### config.mk
export PLATFORM = asap7
export DESIGN_NAME = pong_match_ctrl
export DESIGN_NICKNAME = d
export VERILOG_FILES = /design/src/rtl/pong_pkg.sv /design/src/rtl/pong_tick_gen.sv /design/src/rtl/pong_match_ctrl.sv
export SDC_FILE = /design/constraint.sdc
export NUM_CORES = 1
export LEC_CHECK = 0
export CELL_PAD_IN_SITES_DETAIL_PLACEMENT = 1
export CELL_PAD_IN_SITES_GLOBAL_PLACEMENT = 1
export CORE_AREA = 1.5 1.5 8 10.8
export CORNER = TC
export CTS_CLUSTER_DIAMETER = 5
export DETAILED_ROUTE_END_ITERATION = 7
export DIE_AREA = 0 0 9.5 12.3
export DONT_BUFFER_PORTS = 1
export PLACE_DENSITY_LB_ADDON = 0.3
export SLEW_MARGIN = 20
export SYNTH_ARGS = -nofsm -noshare
export SYNTH_HDL_FRONTEND = slang
export SYNTH_SLANG_ARGS = --single-unit
### constraint.sdc
# times in ps, capacitances in fF
create_clock -name clk -period 370 [get_ports clk]
set_input_delay 37 -clock clk [delete_from_list [all_inputs] [get_ports clk]]
set_output_delay 37 -clock clk [all_outputs]
set_load 3 [all_outputs]
### src/rtl/pong_pkg.sv
// Shared definitions for the pong match controller: state encoding and
// default timing/scoring parameters.
package pong_pkg;

    typedef enum logic [2:0] {
        ST_IDLE  = 3'd0,
        ST_SERVE = 3'd1,
        ST_PLAY  = 3'd2,
        ST_POINT = 3'd3,
        ST_OVER  = 3'd4
    } state_t;

    localparam int unsigned DEF_TICK_DIV     = 65536;
    localparam int unsigned DEF_SERVE_FRAMES = 60;
    localparam int unsigned DEF_WIN_SCORE    = 7;
    localparam int unsigned DEF_SCORE_W      = 4;

endpackage

### src/rtl/pong_tick_gen.sv
// Free-running frame divider: counts 0..TICK_DIV-1 and flags the last count
// as a one-cycle frame tick decoded from the registered count.
module pong_tick_gen
    import pong_pkg::*;
#(
    parameter int unsigned TICK_DIV = DEF_TICK_DIV
) (
    input  logic clk,
    input  logic rst_n,
    output logic frame_tick
);

    localparam int unsigned CNT_W = (TICK_DIV > 2) ? $clog2(TICK_DIV) : 1;
    localparam logic [CNT_W-1:0] LAST = CNT_W'(TICK_DIV - 1);

    logic [CNT_W-1:0] count;

    always_ff @(posedge clk or negedge rst_n) begin
        if (!rst_n) begin
            count <= '0;
        end else if (count == LAST) begin
            count <= '0;
        end else begin
            count <= count + CNT_W'(1);
        end
    end

    assign frame_tick = (count == LAST);

endmodule

### src/rtl/pong_match_ctrl.sv
// Pong match sequencer: serve delay, play gating, scoring and winner
// detection around a free-running frame tick.
module pong_match_ctrl
    import pong_pkg::*;
#(
    parameter int unsigned TICK_DIV     = DEF_TICK_DIV,
    parameter int unsigned SERVE_FRAMES = DEF_SERVE_FRAMES,
    parameter int unsigned WIN_SCORE    = DEF_WIN_SCORE,
    parameter int unsigned SCORE_W      = DEF_SCORE_W
) (
    input  logic               clk,
    input  logic               rst_n,
    input  logic               start,
    input  logic               pause,
    input  logic               miss_left,
    input  logic               miss_right,
    output logic               frame_tick,
    output logic               move_en,
    output logic               ball_reset,
    output logic               serve_dir,
    output logic [SCORE_W-1:0] score_l,
    output logic [SCORE_W-1:0] score_r,
    output logic               game_over,
    output logic               winner,
    output logic [2:0]         state
);

    localparam int unsigned SRV_W = (SERVE_FRAMES > 1) ? $clog2(SERVE_FRAMES + 1) : 1;
    localparam logic [SRV_W-1:0]   SRV_LOAD = SRV_W'(SERVE_FRAMES);
    localparam logic [SCORE_W-1:0] WIN      = SCORE_W'(WIN_SCORE);

    state_t           st;
    logic             start_q;
    logic             start_rise;
    logic [SRV_W-1:0] serve_cnt;

    // Point award that can never pass the winning score.
    function automatic logic [SCORE_W-1:0] sat_inc(input logic [SCORE_W-1:0] s);
        return (s >= WIN) ? WIN : s + SCORE_W'(1);
    endfunction

    pong_tick_gen #(
        .TICK_DIV (TICK_DIV)
    ) u_tick (
        .clk        (clk),
        .rst_n      (rst_n),
        .frame_tick (frame_tick)
    );

    assign start_rise = start & ~start_q;
    assign move_en    = (st == ST_PLAY) & frame_tick & ~pause;
    assign state      = st;

    // start_q resets high so a button held through reset is not seen as an edge.
    always_ff @(posedge clk or negedge rst_n) begin
        if (!rst_n) begin
            st         <= ST_IDLE;
            start_q    <= 1'b1;
            serve_cnt  <= '0;
            score_l    <= '0;
            score_r    <= '0;
            serve_dir  <= 1'b1;
            ball_reset <= 1'b0;
            game_over  <= 1'b0;
            winner     <= 1'b0;
        end else begin
            start_q    <= start;
            ball_reset <= 1'b0;
            case (st)
                ST_IDLE: begin
                    score_l <= '0;
                    score_r <= '0;
                    if (start_rise) begin
                        st         <= ST_SERVE;
                        ball_reset <= 1'b1;
                        serve_dir  <= 1'b1;
                        serve_cnt  <= SRV_LOAD;
                    end
                end
                ST_SERVE: begin
                    if (frame_tick) begin
                        serve_cnt <= serve_cnt - SRV_W'(1);
                        if (serve_cnt <= SRV_W'(1)) begin
                            st <= ST_PLAY;
                        end
                    end
                end
                ST_PLAY: begin
                    case ({miss_left, miss_right})
                        2'b10: begin
                            score_r    <= sat_inc(score_r);
                            serve_dir  <= 1'b0;
                            ball_reset <= 1'b1;
                            st         <= ST_POINT;
                        end
                        2'b01: begin
                            score_l    <= sat_inc(score_l);
                            serve_dir  <= 1'b1;
                            ball_reset <= 1'b1;
                            st         <= ST_POINT;
                        end
                        2'b11: begin
                            ball_reset <= 1'b1;
                            st         <= ST_POINT;
                        end
                        default: ;
                    endcase
                end
                ST_POINT: begin
                    if ((score_l == WIN) || (score_r == WIN)) begin
                        st        <= ST_OVER;
                        game_over <= 1'b1;
                        winner    <= (score_r == WIN);
                    end else begin
                        st        <= ST_SERVE;
                        serve_cnt <= SRV_LOAD;
                    end
                end
                ST_OVER: begin
                    if (start_rise) begin
                        st        <= ST_IDLE;
                        score_l   <= '0;
                        score_r   <= '0;
                        game_over <= 1'b0;
                        winner    <= 1'b0;
                    end
                end
                default: st <= ST_IDLE;
            endcase
        end
    end

endmodule

==> metrics.cfg <==
[sta]
hold_viol=0
min_period_over_period=0.9540
finalCriticalPeriod_ps=353.0
rsz0062_at_grt=false
tightest_slew_ps=164.4
setup-tns-final_ps=0
setup_viol=0
relSlewSlack=0.4863
clock_skew_ps=6.515
finalMaxSlewViolations=0
clock.fmax_mhz=2833

[cells_and_area]
final_net_count=239
drive_gt1_frac=0.2436
fill_cells=418
diodes=0
seq_area_um2=13.65
multi_input_area_um2=12.33
area_growth_pct=16.13

[drt]
ant_nets=0
dr_total_vias=1851
via_per_inst=6.129
wl_m4_um=45
wl_m3_um=277
drt_first_iter_violations=23
wl_per_cell_um=1.709
wl_um=516
dr.pass1.iters=4
drt-m2-wl_um=177
drc=0

[logic_synthesis]
ys_ff_latch=36
yosysTopAreaCell=DFFASRHQNx1
netlist_area_um2=27.94
ys_top_cells_by_count=36 x DFFASRHQNx1, 25 x INVx1, 14 x OR3x1
async_flop_share=1.000
syn-instance-count=187
synth.avg_cell_area_um2=0.1494
synth_most_common_cell=DFFASRHQNx1
ys.flop_type=DFFASRHQNx1
yosysSeqAreaShare=0.4885
yosysTopAreaCellShare=0.4885
yosys-top-cells-area=DFFASRHQNx1 49%, XOR2x2 5.7%, OR3x1 4.4%
synth.distinct_cells=30
synth_warnings=1

[clocking]
cts.sinks=36
insertion_delay_ps=54
clk_pin_slew_ps=39
numCtsBuffers=5
cts_tree=done
clock-root-buffer=BUFx2
h-tree-depth=2
cts_buffer_depth=2

[global_route]
grt_usage=0.05668
grt_max_degree=37
grt_first_pass_wirelength_um=855
grt_overflow=0
grt_pass1_vias=1775

[critical_path]
start_kind=register
r2r_cells=5
arrival_ps=316
crit_type=reg -> out
r2r_slack_ps=47
cp_max_fo=7
cp.required_ps=333
endpoint_kind=output port
reg2reg_from=u_tick.count[2]
regToRegEndpoint=serve_cnt[1]

[power]
total_power_w=0.0001645
p_per_area_nw_per_um2=5070
peakVddDrop_v=0.001731
power.leakage_nw=22.69

[die]
initial_utilization=0.4696
num_io_pins=23
fp-row-count=34
dieArea_um2=116.9
die-width_um=9.500
die_h_um=12.30
core-area_um2=59.49

[run]
maxCapViolations=0

[placed_design]
place.gp.congestion=0.5172
dp_hpwl_um=385.7
port-buffer-count=0

[min_path]
hp-class=in -> async

[run_status]
status=completed

-- power breakdown --
part           switching (W)  total (W)  internal [W]  leakage [nW]
clock network      0.0000410  0.0000685     0.0000275         0.827
logic              0.0000102  0.0000147    0.00000443          16.1
registers         0.00000422  0.0000813     0.0000771          5.74
total              0.0000554   0.000164      0.000109          22.7
-- sequential cells by signal, indices dropped and copies added, names as in the netlist --
name          cells
score_r           3
serve_dir         1
game_over         1
score_l           3
u_tick.count     16
ball_reset        1
start_q           1
winner            1
serve_cnt         6
state             3
-- area by class of cell --
class,instances,area share
inverters,26,0.03551
well taps,68,0.06112
tie cells,38,0.05124
flip-flops and latches,36,0.4207
clock inverters,2,0.004944
multi-input cells,114,0.3802
clock buffers,6,0.01753
repair buffers,12,0.02876
-- worst max-delay path by stage --
| stage | startpoint | to | slack, ps | cells past startpoint |
|---|---|---|---|---|
| 2_1_floorplan | u_tick.count[0] | serve_cnt[1] | 58 | 6 |
| 3_3_place_gp | u_tick.count[0] | serve_cnt[1] | 42 | 5 |
| 3_5_place_dp | u_tick.count[0] | serve_cnt[1] | 39 | 5 |
| 4_1_cts | u_tick.count[1] | move_en | 2 | 4 |
| 5_1_grt | u_tick.count[2] | move_en | 5 | 4 |
| 6_report | u_tick.count[2] | move_en | 17 | 4 |
-- layout by cell type, fill, tap and decap left out, types with 3 or more instances in the layout --
cell type and count:
AND2x2 6, AND3x1 7, AND5x1 3, AO21x1 7, AOI21x1 5, BUFx2 13
BUFx3 4, DFFASRHQNx1 36, INVx1 25, NAND2x1 9, NOR2x1 11, OA211x2 4
OA21x2 7, OAI21x1 9, OR3x1 13, OR4x1 5, OR4x2 4, TIEHIx1 36
XOR2x2 10
-- per-stage QoR --
stage | utilization | std cells | hold slack, ps | setup WS [ps] | instance area [um2]
floorplan | - | 223 | 10.33 | 57.78 | 29.51
global placement | 0.5201 | 284 | 14.24 | 41.67 | 30.94
detailed placement | 0.5201 | 284 | 15.25 | 39.08 | 30.94
CTS | 0.5424 | 300 | 1.165 | 2.006 | 32.27
global route | 0.5453 | 302 | 5.698 | 5.366 | 32.44
finish | 0.5453 | 302 | 2.975 | 17.02 | 32.44
-- kinds of logic after synthesis --
| logic type | Yosys count | share of synthesized area |
|---|---|---|
| and+or+nand+nor | 63 | 0.2109 |
| AOI/OAI and AO/OA | 41 | 0.1728 |
| DFF | 36 | 0.4885 |
| buffers and inverters | 35 | 0.06733 |
| xor gates and xnor gates | 10 | 0.05741 |
| other | 2 | 0.003132 |
-- worst max-delay path, cell delays in order (launching register included) --
cell	delay, ps
DFFASRHQNx1	76
OR4x2	62
OR3x2	51
NOR2x1	29
AND3x1	43
-- routing by layer --
metal,part of all wire,vias to the layer above,track usage
M7,0,-,0
M6,0,0,0
M5,0.029,0,0.01886
M4,0.087,13,0.02161
M3,0.54,96,0.1219
M2,0.34,1051,0.1126
M1,-,691,-
-- timing repair --
action                     CTS  global route
setup buffers                1             1
hold endpoints to repair    41             2
pin swaps                    0             0
setup endpoints to repair    1             1
gates resized for setup      0             1
hold buffers                 7             1
cloned                       0             0
(Power assumes the default switching activity.)
